### config.mk
export PLATFORM = ihp-sg13g2
export DESIGN_NAME = alu16_sequencer
export DESIGN_NICKNAME = d
export VERILOG_FILES = /design/src/rtl/alu16_sequencer_pkg.sv /design/src/rtl/alu16_sequencer.sv
export SDC_FILE = /design/constraint.sdc
export NUM_CORES = 1
export LEC_CHECK = 0
export ABC_CLOCK_PERIOD_IN_PS = 2500
export BUFFER_PORTS_ARGS = -buffer_cell sg13g2_buf_4
export CAP_MARGIN = 5
export CORE_UTILIZATION = 48
export CTS_CLUSTER_DIAMETER = 60
export DETAILED_ROUTE_END_ITERATION = 10
export PLACE_DENSITY = 0.79
export SLEW_MARGIN = 0
export SYNTH_ARGS = -nofsm -noshare
export SYNTH_HDL_FRONTEND = slang
export SYNTH_SLANG_ARGS = --single-unit
export TNS_END_PERCENT = 30
### constraint.sdc
create_clock -name clk -period 2.5 [get_ports clk]
set_clock_uncertainty 0.2 [all_clocks]
set_input_delay 0.5 -clock clk [delete_from_list [all_inputs] [get_ports clk]]
set_output_delay 0.5 -clock clk [all_outputs]
set_load 0.01 [all_outputs]
### src/rtl/alu16_sequencer_pkg.sv
// Shared types for the 16-bit arithmetic sequencer: ALU opcodes, sequencer ops
// and a nibble-carry helper used for the bit-11 half-carry of ADD HL,rr.
package alu16_sequencer_pkg;

   typedef enum logic [3:0] {
      alu_NOP = 4'd0,
      alu_ADD = 4'd1,
      alu_ADC = 4'd2,
      alu_SUB = 4'd3,
      alu_SBC = 4'd4
   } alu_op_t;

   typedef enum logic [1:0] {
      SEQ_ADD16 = 2'd0,
      SEQ_ADDSP = 2'd1,
      SEQ_INC16 = 2'd2,
      SEQ_DEC16 = 2'd3
   } seq_op_t;

   function automatic logic nib_carry(input logic [3:0] x, input logic [3:0] y, input logic cin);
      logic [4:0] sum;
      sum = {1'b0, x} + {1'b0, y} + {4'b0000, cin};
      return sum[4];
   endfunction

endpackage

### src/rtl/alu16_sequencer.sv
// Drives the shared 8-bit ALU through a low-byte and a high-byte pass to build
// GameBoy 16-bit ADD/INC/DEC results together with the architectural flags.
module alu16_sequencer
   import alu16_sequencer_pkg::*;
(
   input  logic        clk,
   input  logic        rst,
   input  logic        start,
   input  seq_op_t     op,
   input  logic [15:0] opnd_a,
   input  logic [15:0] opnd_b,
   input  logic [3:0]  flags_in,
   output logic        busy,
   output logic        done,
   output logic [15:0] result,
   output logic [3:0]  flags_out,
   output logic [7:0]  alu_op_A,
   output logic [7:0]  alu_op_B,
   output alu_op_t     alu_op_code,
   output logic [3:0]  alu_curr_flags,
   input  logic [7:0]  alu_result,
   input  logic [3:0]  alu_next_flags
);

   typedef enum logic [1:0] {
      IDLE = 2'd0,
      LOW  = 2'd1,
      HIGH = 2'd2,
      DONE = 2'd3
   } state_t;

   state_t      state_r;
   state_t      next_state_s;
   seq_op_t     op_r;
   logic [15:0] a_r;
   logic [15:0] b_r;
   logic [3:0]  flags_r;
   logic [7:0]  res_lo_r;
   logic        c_lo_r;
   logic        h_lo_r;
   logic        busy_r;
   logic        done_r;

   // Z and N of the ALU are never consumed; only H and C matter here.
   logic        unused_alu_zn_s;
   assign unused_alu_zn_s = ^alu_next_flags[3:2];

   assign busy = busy_r;
   assign done = done_r;

   // State register
   always_ff @(posedge clk or posedge rst) begin
      if (rst) begin
         state_r <= IDLE;
      end else begin
         state_r <= next_state_s;
      end
   end

   // Next-state decode
   always_comb begin
      next_state_s = state_r;
      case (state_r)
         IDLE:    next_state_s = start ? LOW : IDLE;
         LOW:     next_state_s = HIGH;
         HIGH:    next_state_s = DONE;
         DONE:    next_state_s = IDLE;
         default: next_state_s = IDLE;
      endcase
   end

   // ALU drive decoded from state and captured op; falls to NOP as soon as reset clears the state
   always_comb begin
      alu_op_code    = alu_NOP;
      alu_op_A       = 8'h00;
      alu_op_B       = 8'h00;
      alu_curr_flags = 4'b0000;
      case (state_r)
         LOW: begin
            alu_op_A = a_r[7:0];
            case (op_r)
               SEQ_ADD16, SEQ_ADDSP: begin alu_op_code = alu_ADD; alu_op_B = b_r[7:0]; end
               SEQ_INC16:            begin alu_op_code = alu_ADD; alu_op_B = 8'h01;    end
               SEQ_DEC16:            begin alu_op_code = alu_SUB; alu_op_B = 8'h01;    end
               default:              begin alu_op_code = alu_NOP; alu_op_A = 8'h00;    end
            endcase
         end
         HIGH: begin
            alu_op_A       = a_r[15:8];
            alu_curr_flags = {3'b000, c_lo_r};
            case (op_r)
               SEQ_ADD16: begin alu_op_code = alu_ADC; alu_op_B = b_r[15:8];   end
               SEQ_ADDSP: begin alu_op_code = alu_ADC; alu_op_B = {8{b_r[7]}}; end
               SEQ_INC16: begin alu_op_code = alu_ADC; alu_op_B = 8'h00;       end
               SEQ_DEC16: begin alu_op_code = alu_SBC; alu_op_B = 8'h00;       end
               default:   begin alu_op_code = alu_NOP; alu_op_A = 8'h00;       end
            endcase
         end
         default: begin
            alu_op_code = alu_NOP;
         end
      endcase
   end

   // Registered status outputs, aligned with the state they describe
   always_ff @(posedge clk or posedge rst) begin
      if (rst) begin
         busy_r <= 1'b0;
         done_r <= 1'b0;
      end else begin
         busy_r <= (next_state_s != IDLE);
         done_r <= (next_state_s == DONE);
      end
   end

   // Operand capture, per-pass ALU sampling and final result/flag assembly
   always_ff @(posedge clk or posedge rst) begin
      if (rst) begin
         op_r      <= SEQ_ADD16;
         a_r       <= 16'h0000;
         b_r       <= 16'h0000;
         flags_r   <= 4'h0;
         res_lo_r  <= 8'h00;
         c_lo_r    <= 1'b0;
         h_lo_r    <= 1'b0;
         result    <= 16'h0000;
         flags_out <= 4'h0;
      end else begin
         case (state_r)
            IDLE: begin
               if (start) begin
                  op_r    <= op;
                  a_r     <= opnd_a;
                  b_r     <= opnd_b;
                  flags_r <= flags_in;
               end
            end
            LOW: begin
               res_lo_r <= alu_result;
               c_lo_r   <= alu_next_flags[0];
               h_lo_r   <= alu_next_flags[1];
            end
            HIGH: begin
               // The low byte is committed together with the high byte so result stays stable between operations.
               case (op_r)
                  SEQ_ADD16: begin
                     result    <= {alu_result, res_lo_r};
                     flags_out <= {flags_r[3], 1'b0, nib_carry(a_r[11:8], b_r[11:8], c_lo_r), alu_next_flags[0]};
                  end
                  SEQ_ADDSP: begin
                     result    <= {alu_result, res_lo_r};
                     flags_out <= {2'b00, h_lo_r, c_lo_r};
                  end
                  SEQ_INC16, SEQ_DEC16: begin
                     result    <= {alu_result, res_lo_r};
                     flags_out <= flags_r;
                  end
                  default: begin
                     result    <= a_r;
                     flags_out <= flags_r;
                  end
               endcase
            end
            default: begin
               res_lo_r <= res_lo_r;
            end
         endcase
      end
   end

endmodule

# Word-level counts from Yosys, hierarchy flattened
# Index checks and enable logic that the tools add are counted.
dict set report word_totals {
  regBits 72
  in_bits 53
  wordCells 41
}
dict set report op_classes {
  add_sub_neg 2
  eq_ne 7
  n_mux 12
  reduce_logical 8
}
# operator count
set ops {}
lappend ops {{8-bit one-hot mux with 2 select lines} 3}
lappend ops {{4-bit one-hot mux with 2 select lines} 3}
lappend ops {{8-bit one-hot mux with 3 select lines} 1}
lappend ops {{16-bit two-way mux} 1}
lappend ops {{4-bit one-hot mux with 3 select lines} 1}
lappend ops {{2-bit == test (second input constant)} 5}
lappend ops {{2-bit one-hot mux with 4 select lines} 1}
lappend ops {{4-bit by 4-bit adder with 5-bit output} 1}
lappend ops {{5-bit by 1-bit adder with 5-bit output} 1}
lappend ops {{2-bit by 1-bit == test with 1-bit output (second input constant)} 2}
lappend ops {{2-bit zero test} 2}
lappend ops {{2-bit OR reduction} 2}
lappend ops {{4-bit OR reduction} 1}
lappend ops {{3-bit OR reduction} 1}
lappend ops {{1-bit two-way mux} 2}
lappend ops {{2-bit AND reduction} 1}
lappend ops {{2-bit nonzero test} 1}

# Longest topological paths before layout
# Gate-level depths: netlist (run 1).
dict set report logic_depth {
  depth_word 4
  depth_mapped 6
  ltp_nobuf 5
}

# Least setup slack after synthesis (run 1)
# OpenSTA, ideal clock, no wires.
dict set report synth_path {
  path_kind {register -> output}
  startpoint {register state_r[0]}
  endpoint {output alu_op_B[7]}
  arrival_ns 0.729
  required_ns 1.800
  slack_ns 1.071
  path_stages_with_launch 7
  n_path_buf 2
  path_cell_list {dfrbpq_1 > nand2b_1 > buf_2 > inv_2 > buf_2 > a22oi_1 > nor2_1}
}
dict set report synth_via {
  elab_chain_cells 2
  elab_cells_between_ends 3
  classes_between {2 x eq/ne; 1 x mux}
}
# element line
set synth_lines {}
lappend synth_lines {{from (decl)} alu16_sequencer.sv:32} ;# state_t state_r;
lappend synth_lines {{from (signal assigned)} alu16_sequencer.sv:56} ;# state_r <= next_state_s;
lappend synth_lines {{2-bit == test or 2-bit by 1-bit == test with 1-bit output (tied branches)} alu16_sequencer.sv:78} ;# case (state_r)
lappend synth_lines {{8-bit one-hot mux with 2 select lines (*)} alu16_sequencer.sv:78}
lappend synth_lines {{to (decl)} alu16_sequencer.sv:18} ;# output logic [7:0] alu_op_B,
# Every way passes the cells marked *; elsewhere a longest branch is shown, timed or not.

# Worst setup path in the final report (run 1)
dict set report layout_path {
  startpoint {register state_r[0]}
  endpoint {output alu_op_B[5]}
}
# The elaborated chain is that of the path after synthesis.

==> metrics.md, run 1 <==
| Metric | Value |
|---|---|
| Worst r2r src | state_r[0]$_DFF_PP0_ |
| Status | complete, but fails checks |
| Reg2Reg Setup Slack | approximately 1.1 ns |
| Worst path depth | 5 |
| DRC violations left | 0 |
| Reg power frac | 0.529 |
| I/O Buffers | ~90 |
| Iter 0 DRT Violations | 76 |
| WL/cell | 27.9 um |
| Int Power | around 3.8 mW |
| Via count | ~2100 |
| Total wire length | 10600 um |
| CTS Buf Count | 17 |
| Detailed Place HPWL | between 8000 and 9000 um |
| Synth top area cells | dfrbpq_1 62%, mux2_1 20%, a22oi_1 3.5% |
| Failing checks | max-fanout violations |
| Final hold vios | 0 |
| CTS max path bufs | 2 |
| Most area-hungry cell type in the Yosys netlist | dfrbpq_1 |
| # hold bufs at CTS | 0 |
| CP startpoint kind | flop |
| YS warnings | 1 |
| Global-route wire length before repair | approximately 16000 um |
| Worst Path Required | between 1.5 and 2 ns |
| Insertion delay to the later sink of the worst-skew pair | around 0.33 ns |
| Chip Height | 144 um |
| Final min period | around 2.2 ns |
| Area post-placement | about 7100 sq um |
| Initial antenna violation count | 0 |
| Final non-filler cell area | approximately 7500 sq um |
| GRT Total Usage | 0.0734 |
| WL Metal4 | roughly 110 um |
| Initial Utilization | 0.495 |
| Worst-path clk slew | about 0.03 ns |
| Simple-gate area share of the yosys netlist | 0.0535 |
| Post-synthesis xor/xnor area fraction | 0 |
| RSZ-0062 raised after global routing | no |
| Core Util, Final | 0.656 |
| N_diodes | 0 |
| Post-CTS setup buffers | 0 |
| Multi-input gate area | ~1800 sq um |
| Vias in the first global route | approximately 2300 |
| CTS resizes | 0 |
| Clk sink count | 72 |
| Area grow syn2layout | 32.5% |
| Worst-path fanout max | 7 |
| Cells on worst reg2reg path | 3 |
| Total power | 4.90 mW |
| Logic pwr share | 0.309 |
| Post-synthesis mux area share | 0.202 |
| Die X | 144 um |
| Maximum number of pins on one net before global-route repair | 17 |
| Final period util | 0.861 |
| Crit path from | state_r[0]$_DFF_PP0_ |
| Max H-tree Level | 4 |
| Metal3 Wirelength | about 4700 um |
| Final Max Slew Viols | 0 |
| Pins over their fanout limit | 1 |
| Critical Path Max Stage Delay | ~0.34 ns |
| Share of post-route cells with drive strength above 1 | 0.303 |
| # fillers | about 540 |
| Post-DR vias/cell | between 5 and 6 |
| DRT antenna net count | 0 |
| Total gr overflow | 0 |
| Setup TNS Final | 0 ns |
| Final setup viols | 0 |
| Most frequent cells in the layout | 93 x buf_4, 72 x dfrbpq_1, 63 x mux2_1 |
| Critical path class | reg -> out |
| FF+latch count, synth | 72 |
| Slew HR | 0.865 |
| Root buf cell | buf_4 |
| RePlAce Congestion | just over 0.5 |
| Reg-to-Reg End | res_lo_r[7]$_DFFE_PP0P_ |
| Die Area | a little over 20000 sq um |
| PD cells | 654 nW/um^2 |
| Max Fclk | about 460 MHz |
| Compound-Gate Fraction of Synth Area | 0.0698 |
| Syn Std Cell Area | 5660 sq um |
| Worst path cell trace | nor2b_1 > nor2b_2 > nand2_1 > o21ai_1 > buf_4 |
| Register area | about 3500 sq um |
| # Taps | 0 |
| LEAKAGE | between 300 and 400 nW |
| Switching part of the total | 0.234 |
| Fin nets | 427 |
| Distinct cell type count after synthesis | 25 |
| Mapped Cells | approximately 250 |
| Worst Hold Class | reg -> reg |
| CP top delay family | simple AND/OR/NAND/NOR gates |
| Largest family of logic cells by synthesized area | multiplexers |
| IO Count | ~100 |
| Pre-antenna DRT Iters | 6 |
| Worst vdd ir | roughly 4700 uV |
| Core area | between 10000 and 15000 sq um |
| TritonCTS clock tree | built |
| CP arrival | 1.45 ns |
| Rows | 28 |
| Syn Area/Cell | approximately 23 sq um |
| Commonest non-fill, non-tap cell in the layout | buf_4 |
| Seq/Total Area, Yosys | 0.623 |
| Critical path endpoint category | output port |
| Buf/Inv on CP | 1 |
| Critical Path Sink | alu_op_B[5] |
| Worst-margin pin slew | 0.339 ns |
| Max_cap viols | 0 |
| Slowest CP cell | nor2b_1 |
| P_sw | approximately 1.1 mW |
| Top cell type's share of synthesized area | 0.623 |
| Clock share of power | 0.162 |
| WL Metal2 | just under 6000 um |
==> sequential cells by signal, indices dropped and copies added (netlist names) <==
signal and count:
op_r 2, state_r 2, done 1, result 16, h_lo_r 1, b_r 16
res_lo_r 8, a_r 16, busy 1, flags_out 4, c_lo_r 1, flags_r 4
==> cell families after synthesis <==
kind of cell,after synthesis
DFF,72
muxes,63
AOI/OAI and AO/OA,39
and+or+nand+nor,36
buffers and inverters,35
other,1
==> layout make-up <==
cell class,count,share of cell area
Clock buffer,17,0.0523
Clock inverter,8,0.00581
Inverter,17,0.0126
Multi-Input combinational cell,138,0.246
Sequential cell,72,0.470
Tie cell,4,0.00387
Timing Repair Buffer,124,0.209
==> power by group through the flow <==
stage	logic (mW)	registers, mW	clock network (mW)
after floorplan	0.914	2.56	0
after global placement	1.50	2.59	0
after detailed placement	1.52	2.62	0
after CTS	1.54	2.60	0.808
after global routing	1.66	2.65	0.852
final	1.51	2.59	0.794
==> synthesized netlist by cell type, drive strengths merged <==
library cell   n
a21o           1
a21oi          5
a221oi         1
a22oi         18
and2           1
buf           18
dfrbpq        72
inv           17
mux2          63
nand2         14
nand2b         2
nand3          1
nor2           9
nor2b          4
nor3           4
o21ai         14
or2            1
tielo          1
==> metal layers <==
metal | up-vias | part of all wire | global-route usage
Metal4 | 0 | 0.0099 | 0
Metal1 | 1168 | - | -
Metal5 | - | 0 | 0
Metal2 | 916 | 0.55 | 0.188
Metal3 | 23 | 0.44 | 0.114
==> stage by stage <==
step | hold WS (ns) | setup WS [ns] | instances
floorplan | 0.0664 | 0.338 | 249
global placement | 0.0740 | 0.749 | 355
detailed placement | 0.0864 | 0.694 | 355
CTS | 0.0967 | 0.342 | 380
global route | 0.112 | 0.201 | 380
finish | 0.0951 | 0.348 | 380
==> tightest hold or removal path: stages (launching register included) <==
cell	delay (ns)
dfrbpq_1	0.18
nand2_1	0.04
o21ai_1	0.04
==> how the worst min path moves through the flow <==
stage | startpoint | end | slack (ns) | cells past startpoint
4_1_cts | flags_out[1]$_DFFE_PP0P_ | flags_out[1]$_DFFE_PP0P_ | 0.1 | 2
6_report | flags_out[1]$_DFFE_PP0P_ | flags_out[1]$_DFFE_PP0P_ | 0.1 | 2
3_5_place_dp | flags_out[1]$_DFFE_PP0P_ | flags_out[1]$_DFFE_PP0P_ | 0.09 | 2
2_1_floorplan | flags_r[2]$_DFFE_PP0P_ | flags_out[2]$_DFFE_PP0P_ | 0.07 | 2
3_3_place_gp | flags_out[1]$_DFFE_PP0P_ | flags_out[1]$_DFFE_PP0P_ | 0.07 | 2
5_1_grt | alu_next_flags[1] | h_lo_r$_DFFE_PP0P_ | 0.11 | 3
(Power assumes the default switching activity.)
==> inputs of run 2 (changes only) <==
MAX_ROUTING_LAYER = Metal4   (was not set)
==> run 2 against run 1 <==
Effect of this change: the flow still finishes with violations (max-fanout violations); combinational power about the same; cell count did not move; global-route usage increased by 2.8 points; sequential power about the same; largest power group unchanged; critical path type unchanged; count of clock-buffer cells in the layout stayed put; worst setup slack worse by 0.0033 ns; via count is essentially flat; clock power is essentially flat.
==> metrics.md, run 2 (same netlist as run 1, synthesis figures left out) <==
| Metric | Value |
|---|---|
| Status | complete, but fails checks |
| Failing checks | max-fanout violations |
| Total wire length | 10600 um (-0.25%) |
| Root buf cell | buf_4 |
| Critical path class | reg -> out |
| Worst Hold Class | reg -> reg |
| Most frequent cells in the layout | 93 x buf_4, 72 x dfrbpq_1, 63 x mux2_1 |
| Die X | 144 um (unchanged) |
| # Taps | 0 (unchanged) |
| Worst vdd ir | 4730 uV (-0.18%) |
| LEAKAGE | 309 nW (unchanged) |
| # fillers | 535 (unchanged) |
| Area grow syn2layout | 32.5% (unchanged) |
| WL Metal4 | 59 um (-44%) |
| Total power | 4.90 mW (about the same) |
| WL Metal2 | 5820 um (+0.14%) |
| RSZ-0062 raised after global routing | no |
| CP arrival | 1.46 ns (about the same) |
| Pins over their fanout limit | 1 (unchanged) |
| Via count | 2109 (+0.095%) |
| Worst path cell trace | nor2b_1 > nor2b_2 > nand2_1 > o21ai_1 > buf_4 |
| Total gr overflow | 0 (unchanged) |
| Max H-tree Level | 4 (unchanged) |
| IO Count | 99 (unchanged) |
| Worst Path Required | 1.80 ns (about the same) |
| TritonCTS clock tree | built |
| Detailed Place HPWL | 8400 um (unchanged) |
| Post-CTS setup buffers | 0 (unchanged) |
| Final hold vios | 0 (unchanged) |
| PD cells | 654 nW/um^2 (about the same) |
| Vias in the first global route | 2321 (+1.0%) |
| Rows | 28 (unchanged) |
| Slew HR | 0.867 (+0.00193) |
| Initial Utilization | 0.495 (unchanged) |
| DRT antenna net count | 0 (unchanged) |
| Worst-path clk slew | 0.03 ns (about the same) |
| Fin nets | 427 (unchanged) |
| I/O Buffers | 92 (unchanged) |
| Setup TNS Final | 0 ns (unchanged) |
| Maximum number of pins on one net before global-route repair | 17 (unchanged) |
| PnR worst setup slack | 0.345 ns (-0.00326 ns) |
| # hold bufs at CTS | 0 (unchanged) |
| Chip Height | 144 um (unchanged) |
| Core Util, Final | 0.656 (unchanged) |
| Reg2Reg Setup Slack | 1.10 ns (about the same) |
| Initial antenna violation count | 0 (unchanged) |
| WL/cell | 27.8 um (-0.25%) |
| Final Max Slew Viols | 0 (unchanged) |
| Pre-antenna DRT Iters | 4 (-2) |
| Placement Setup Slack | 0.694 ns (unchanged) |
| Iter 0 DRT Violations | 83 (+9.2%) |
| Clk sink count | 72 (unchanged) |
| Worst hold margin | 0.0960 ns (+0.000894 ns) |
| Max_cap viols | 0 (unchanged) |
| Metal3 Wirelength | 4690 um (+0.26%) |
| Core area | 11400 sq um (unchanged) |
| Multi-input gate area | 1840 sq um (unchanged) |
| DRC violations left | 0 (unchanged) |
| Die Area | 20600 sq um (unchanged) |
| Worst-path fanout max | 7 (unchanged) |
| Register area | 3530 sq um (unchanged) |
| Global-route wire length before repair | 16300 um (-0.27%) |
| Final min period | 2.16 ns (+0.00326 ns) |
| GRT Total Usage | 0.102 (+0.0283) |
| Critical path endpoint category | output port |
| N_diodes | 0 (unchanged) |
| Critical Path Max Stage Delay | 0.33 ns (about the same) |
| Final period util | 0.862 (+0.00130) |
| CP startpoint kind | flop |
| Share of post-route cells with drive strength above 1 | 0.303 (unchanged) |
| CTS resizes | 0 (unchanged) |
| Max Fclk | 464 MHz (-0.15%) |
| Commonest non-fill, non-tap cell in the layout | buf_4 |
| Post-DR vias/cell | 5.55 (about the same) |
| Final setup viols | 0 (unchanged) |
| RePlAce Congestion | 0.626 (+24%) |
| Worst-margin pin slew | 0.335 ns (-0.00484 ns) |
| Slowest CP cell | nor2b_1 |
| CTS max path bufs | 2 (unchanged) |
| CTS Buf Count | 17 (unchanged) |
| Largest registers | a_r x16, b_r x16, result x16 |
| Insertion delay to the later sink of the worst-skew pair | 0.33 ns (about the same) |
## run 2: critical path: cells and delay by family (launching register included)
| kind | cells | cell delay, ns |
|---|---|---|
| AND/OR/NAND/NOR | 3 | 0.70 |
| flip-flops | 1 | 0.23 |
| buffers and inverters | 1 | 0.13 |
| AO/OA/AOI/OAI | 1 | 0.06 |
## run 2: layout make-up
cell class / count / area share
Sequential cell: 72 / 0.470
Multi-Input combinational cell: 138 / 0.246
Timing Repair Buffer: 124 / 0.209
Clock buffer: 17 / 0.0523
Inverter: 17 / 0.0126
Clock inverter: 8 / 0.00581
Tie cell: 4 / 0.00387
## run 2: where the power goes
group          switching, mW  internal, mW
sequential             0.237          2.36
clock                  0.301         0.491
combinational          0.606         0.908
total                   1.14          3.76
## run 2: layer usage
metal   GRT usage  part of all wire  vias to the layer above
Metal1          -                 -                     1169
Metal5          -                 0                        -
Metal4          0            0.0056                        0
Metal2      0.187              0.55                      922
Metal3      0.115              0.44                       18
## run 2: final timing paths
| check | cells after the start | endpoint | from |
|---|---|---|---|
| max in group asynchronous | 4 | b_r[2]$_DFFE_PP0P_ | rst |
| hold reg to reg | 2 | flags_out[1]$_DFFE_PP0P_ | flags_out[1]$_DFFE_PP0P_ |
| setup / recovery | 5 | alu_op_B[5] | state_r[0]$_DFF_PP0_ |
| setup reg to reg | 3 | res_lo_r[7]$_DFFE_PP0P_ | state_r[0]$_DFF_PP0_ |
| hold / removal | 2 | flags_out[1]$_DFFE_PP0P_ | flags_out[1]$_DFFE_PP0P_ |
| min in group asynchronous | 2 | res_lo_r[0]$_DFFE_PP0P_ | rst |
## run 2: through the flow
stage	area [sq um]	std cells
after floorplan	5680	249
after global placement	7060	355
after detailed placement	7060	355
after CTS	7500	380
after global routing	7500	380
final	7500	380
==> inputs of run 3 (changes only) <==
CTS_BUF_LIST = sg13g2_buf_2   (was not set)
==> run 3 against run 2 <==
Effect of this change: core utilization is 2.1 points lower; critical path type unchanged; the run still ends with max-fanout violations unresolved; hold slack better by 0.0066 ns; first-iteration DRC count is 6.0% higher.
==> metrics.md, run 3 (same netlist as run 1, synthesis figures left out) <==
| Metric | Value |
|---|---|
| Status | complete, but fails checks |
| Failing checks | max-fanout violations |
| Final setup viols | 0 (unchanged) |
| Final hold vios | 0 (unchanged) |
| Share of post-route cells with drive strength above 1 | 0.303 (unchanged) |
| Root buf cell | buf_2 |
| Final period util | 0.857 (-0.00514) |
| Crit path from | state_r[0]$_DFF_PP0_ |
| Rows | 28 (unchanged) |
| Max H-tree Level | 4 (unchanged) |
| CTS resizes | 0 (unchanged) |
| Final Max Slew Viols | 0 (unchanged) |
| WL/cell | 27.8 um (-0.23%) |
| Pins over their fanout limit | 1 (unchanged) |
| Core area | 11400 sq um (unchanged) |
| Total wire length | 10600 um (-0.23%) |
| CP startpoint kind | flop |
| WL Metal2 | 5680 um (-2.4%) |
| Critical Path Sink | alu_op_B[5] |
| Die X | 144 um (unchanged) |
| Initial antenna violation count | 0 (unchanged) |
| WL Metal4 | 101 um (+71%) |
| PD cells | 618 nW/um^2 (-5.5%) |
| Cells on worst reg2reg path | 3 (unchanged) |
| Worst-path clk slew | 0.06 ns (+0.03 ns) |
| TritonCTS clock tree | built |
| Reg2Reg Setup Slack | 1.09 ns (about the same) |
| DRC violations left | 0 (unchanged) |
| RePlAce Congestion | 0.626 (unchanged) |
| Most frequent cells in the layout | 92 x buf_4, 72 x dfrbpq_1, 63 x mux2_1 |
| Total gr overflow | 0 (unchanged) |
| Critical Path Max Stage Delay | 0.34 ns (about the same) |
| Largest registers | a_r x16, b_r x16, result x16 |
| Post-CTS setup buffers | 0 (unchanged) |
| Pre-antenna DRT Iters | 4 (unchanged) |
| Worst r2r src | state_r[0]$_DFF_PP0_ |
| Detailed Place HPWL | 8400 um (unchanged) |
| Clk sink count | 72 (unchanged) |
| Iter 0 DRT Violations | 88 (+6.0%) |
| Maximum number of pins on one net before global-route repair | 17 (unchanged) |
| CTS max path bufs | 2 (unchanged) |
| Critical path class | reg -> out |
| Final non-filler cell area | 7260 sq um (-3.2%) |
| Worst-path fanout max | 7 (unchanged) |
| Placed insts | 355 (unchanged) |
| CP arrival | 1.44 ns (-0.02 ns) |
| Grt Metal4 use | 0 (unchanged) |
| Metal3 Wirelength | 4770 um (+1.6%) |
| I/O Buffers | 92 (unchanged) |
| Slew HR | 0.862 (-0.00444) |
| N_diodes | 0 (unchanged) |
| # Taps | 0 (unchanged) |
| IO Count | 99 (unchanged) |
| Global-route wire length before repair | 16200 um (-0.61%) |
| Metal3 usage | 0.116 (+0.00105) |
| Chip Height | 144 um (unchanged) |
| Max_cap viols | 0 (unchanged) |
| Worst path cell trace | nor2b_1 > nor2b_2 > nand2_1 > o21ai_1 > buf_4 |
| # hold bufs at CTS | 0 (unchanged) |
| Via count | 2107 (-0.095%) |
| Max Fclk | 467 MHz (+0.60%) |
| LEAKAGE | 315 nW (+1.8%) |
| Grt Metal2 use | 0.185 (-0.00204) |
| RSZ-0062 raised after global routing | no |
| Critical path endpoint category | output port |
| GRT Total Usage | 0.102 (-0.000207) |
| # fillers | 559 (+4.5%) |
| Multi-input gate area | 1840 sq um (unchanged) |
| Initial Utilization | 0.495 (unchanged) |
| Reg-to-Reg End | res_lo_r[4]$_DFFE_PP0P_ |
| Area grow syn2layout | 28.3% |
| CTS Buf Count | 17 (unchanged) |
| DRT antenna net count | 0 (unchanged) |
| Final min period | 2.14 ns (-0.0129 ns) |
| Post-DR vias/cell | 5.54 (about the same) |
| Top Usage Layer GRT | Metal2 |
| Worst Path Required | 1.80 ns (about the same) |
| Slowest CP cell | nor2b_1 |
| Fin nets | 427 (unchanged) |
| Area post-placement | 7060 sq um (unchanged) |
| Layout Cells excl Fill | 380 (unchanged) |
| Worst-margin pin slew | 0.346 ns (+0.0111 ns) |
| Die Area | 20600 sq um (unchanged) |
| Commonest non-fill, non-tap cell in the layout | buf_4 |
| Insertion delay to the later sink of the worst-skew pair | 0.31 ns (-0.02 ns) |
| Register area | 3530 sq um (unchanged) |
| Worst Hold Class | reg -> reg |
| Worst vdd ir | 4500 uV (-4.8%) |
| Vias in the first global route | 2331 (+0.43%) |
| Setup TNS Final | 0 ns (unchanged) |
run 3: power breakdown:
group          internal [mW]  switching, mW
combinational          0.908          0.606
clock                  0.142          0.244
sequential              2.34          0.238
total                   3.39           1.09
run 3: layout make-up:
cell class / count / area share
Sequential cell: 72 / 0.486
Clock buffer: 17 / 0.0212
Tie cell: 4 / 0.00400
Multi-Input combinational cell: 138 / 0.254
Clock inverter: 8 / 0.00600
Inverter: 17 / 0.0130
Timing Repair Buffer: 124 / 0.216
run 3: worst min-delay path by stage:
stage / startpoint / endpoint / slack (ns) / cells past startpoint
floorplan: flags_r[2]$_DFFE_PP0P_ / flags_out[2]$_DFFE_PP0P_ / 0.07 / 2
detailed placement: flags_out[1]$_DFFE_PP0P_ / flags_out[1]$_DFFE_PP0P_ / 0.09 / 2
CTS: flags_out[1]$_DFFE_PP0P_ / flags_out[1]$_DFFE_PP0P_ / 0.10 / 2
global placement: flags_out[1]$_DFFE_PP0P_ / flags_out[1]$_DFFE_PP0P_ / 0.07 / 2
finish: flags_out[1]$_DFFE_PP0P_ / flags_out[1]$_DFFE_PP0P_ / 0.10 / 2
global route: alu_next_flags[1] / h_lo_r$_DFFE_PP0P_ / 0.09 / 3
run 3: layer usage:
metal | part of all wire | vias to the layer above
Metal1 | - | 1165
Metal2 | 0.54 | 921
Metal3 | 0.45 | 21
Metal4 | 0.0096 | 0
Metal5 | 0 | -
run 3: worst max-delay path: cells and delay by family, from the launching register on:
kind,cells,cell delay (ns)
AOI/OAI and AO/OA,1,0.06
buffers and inverters,1,0.13
DFF,1,0.24
and+or+nand+nor,3,0.71
run 3: stage by stage:
step	power (mW)	worst slack, ns	util	hold WS, ns
3_5_place_dp	4.14	0.694	0.618	0.0864
6_report	4.48	0.358	0.635	0.103
4_1_cts	4.52	0.339	0.635	0.104
2_1_floorplan	3.48	0.338	-	0.0664
3_3_place_gp	4.09	0.749	0.618	0.0740
5_1_grt	4.73	0.166	0.635	0.0938
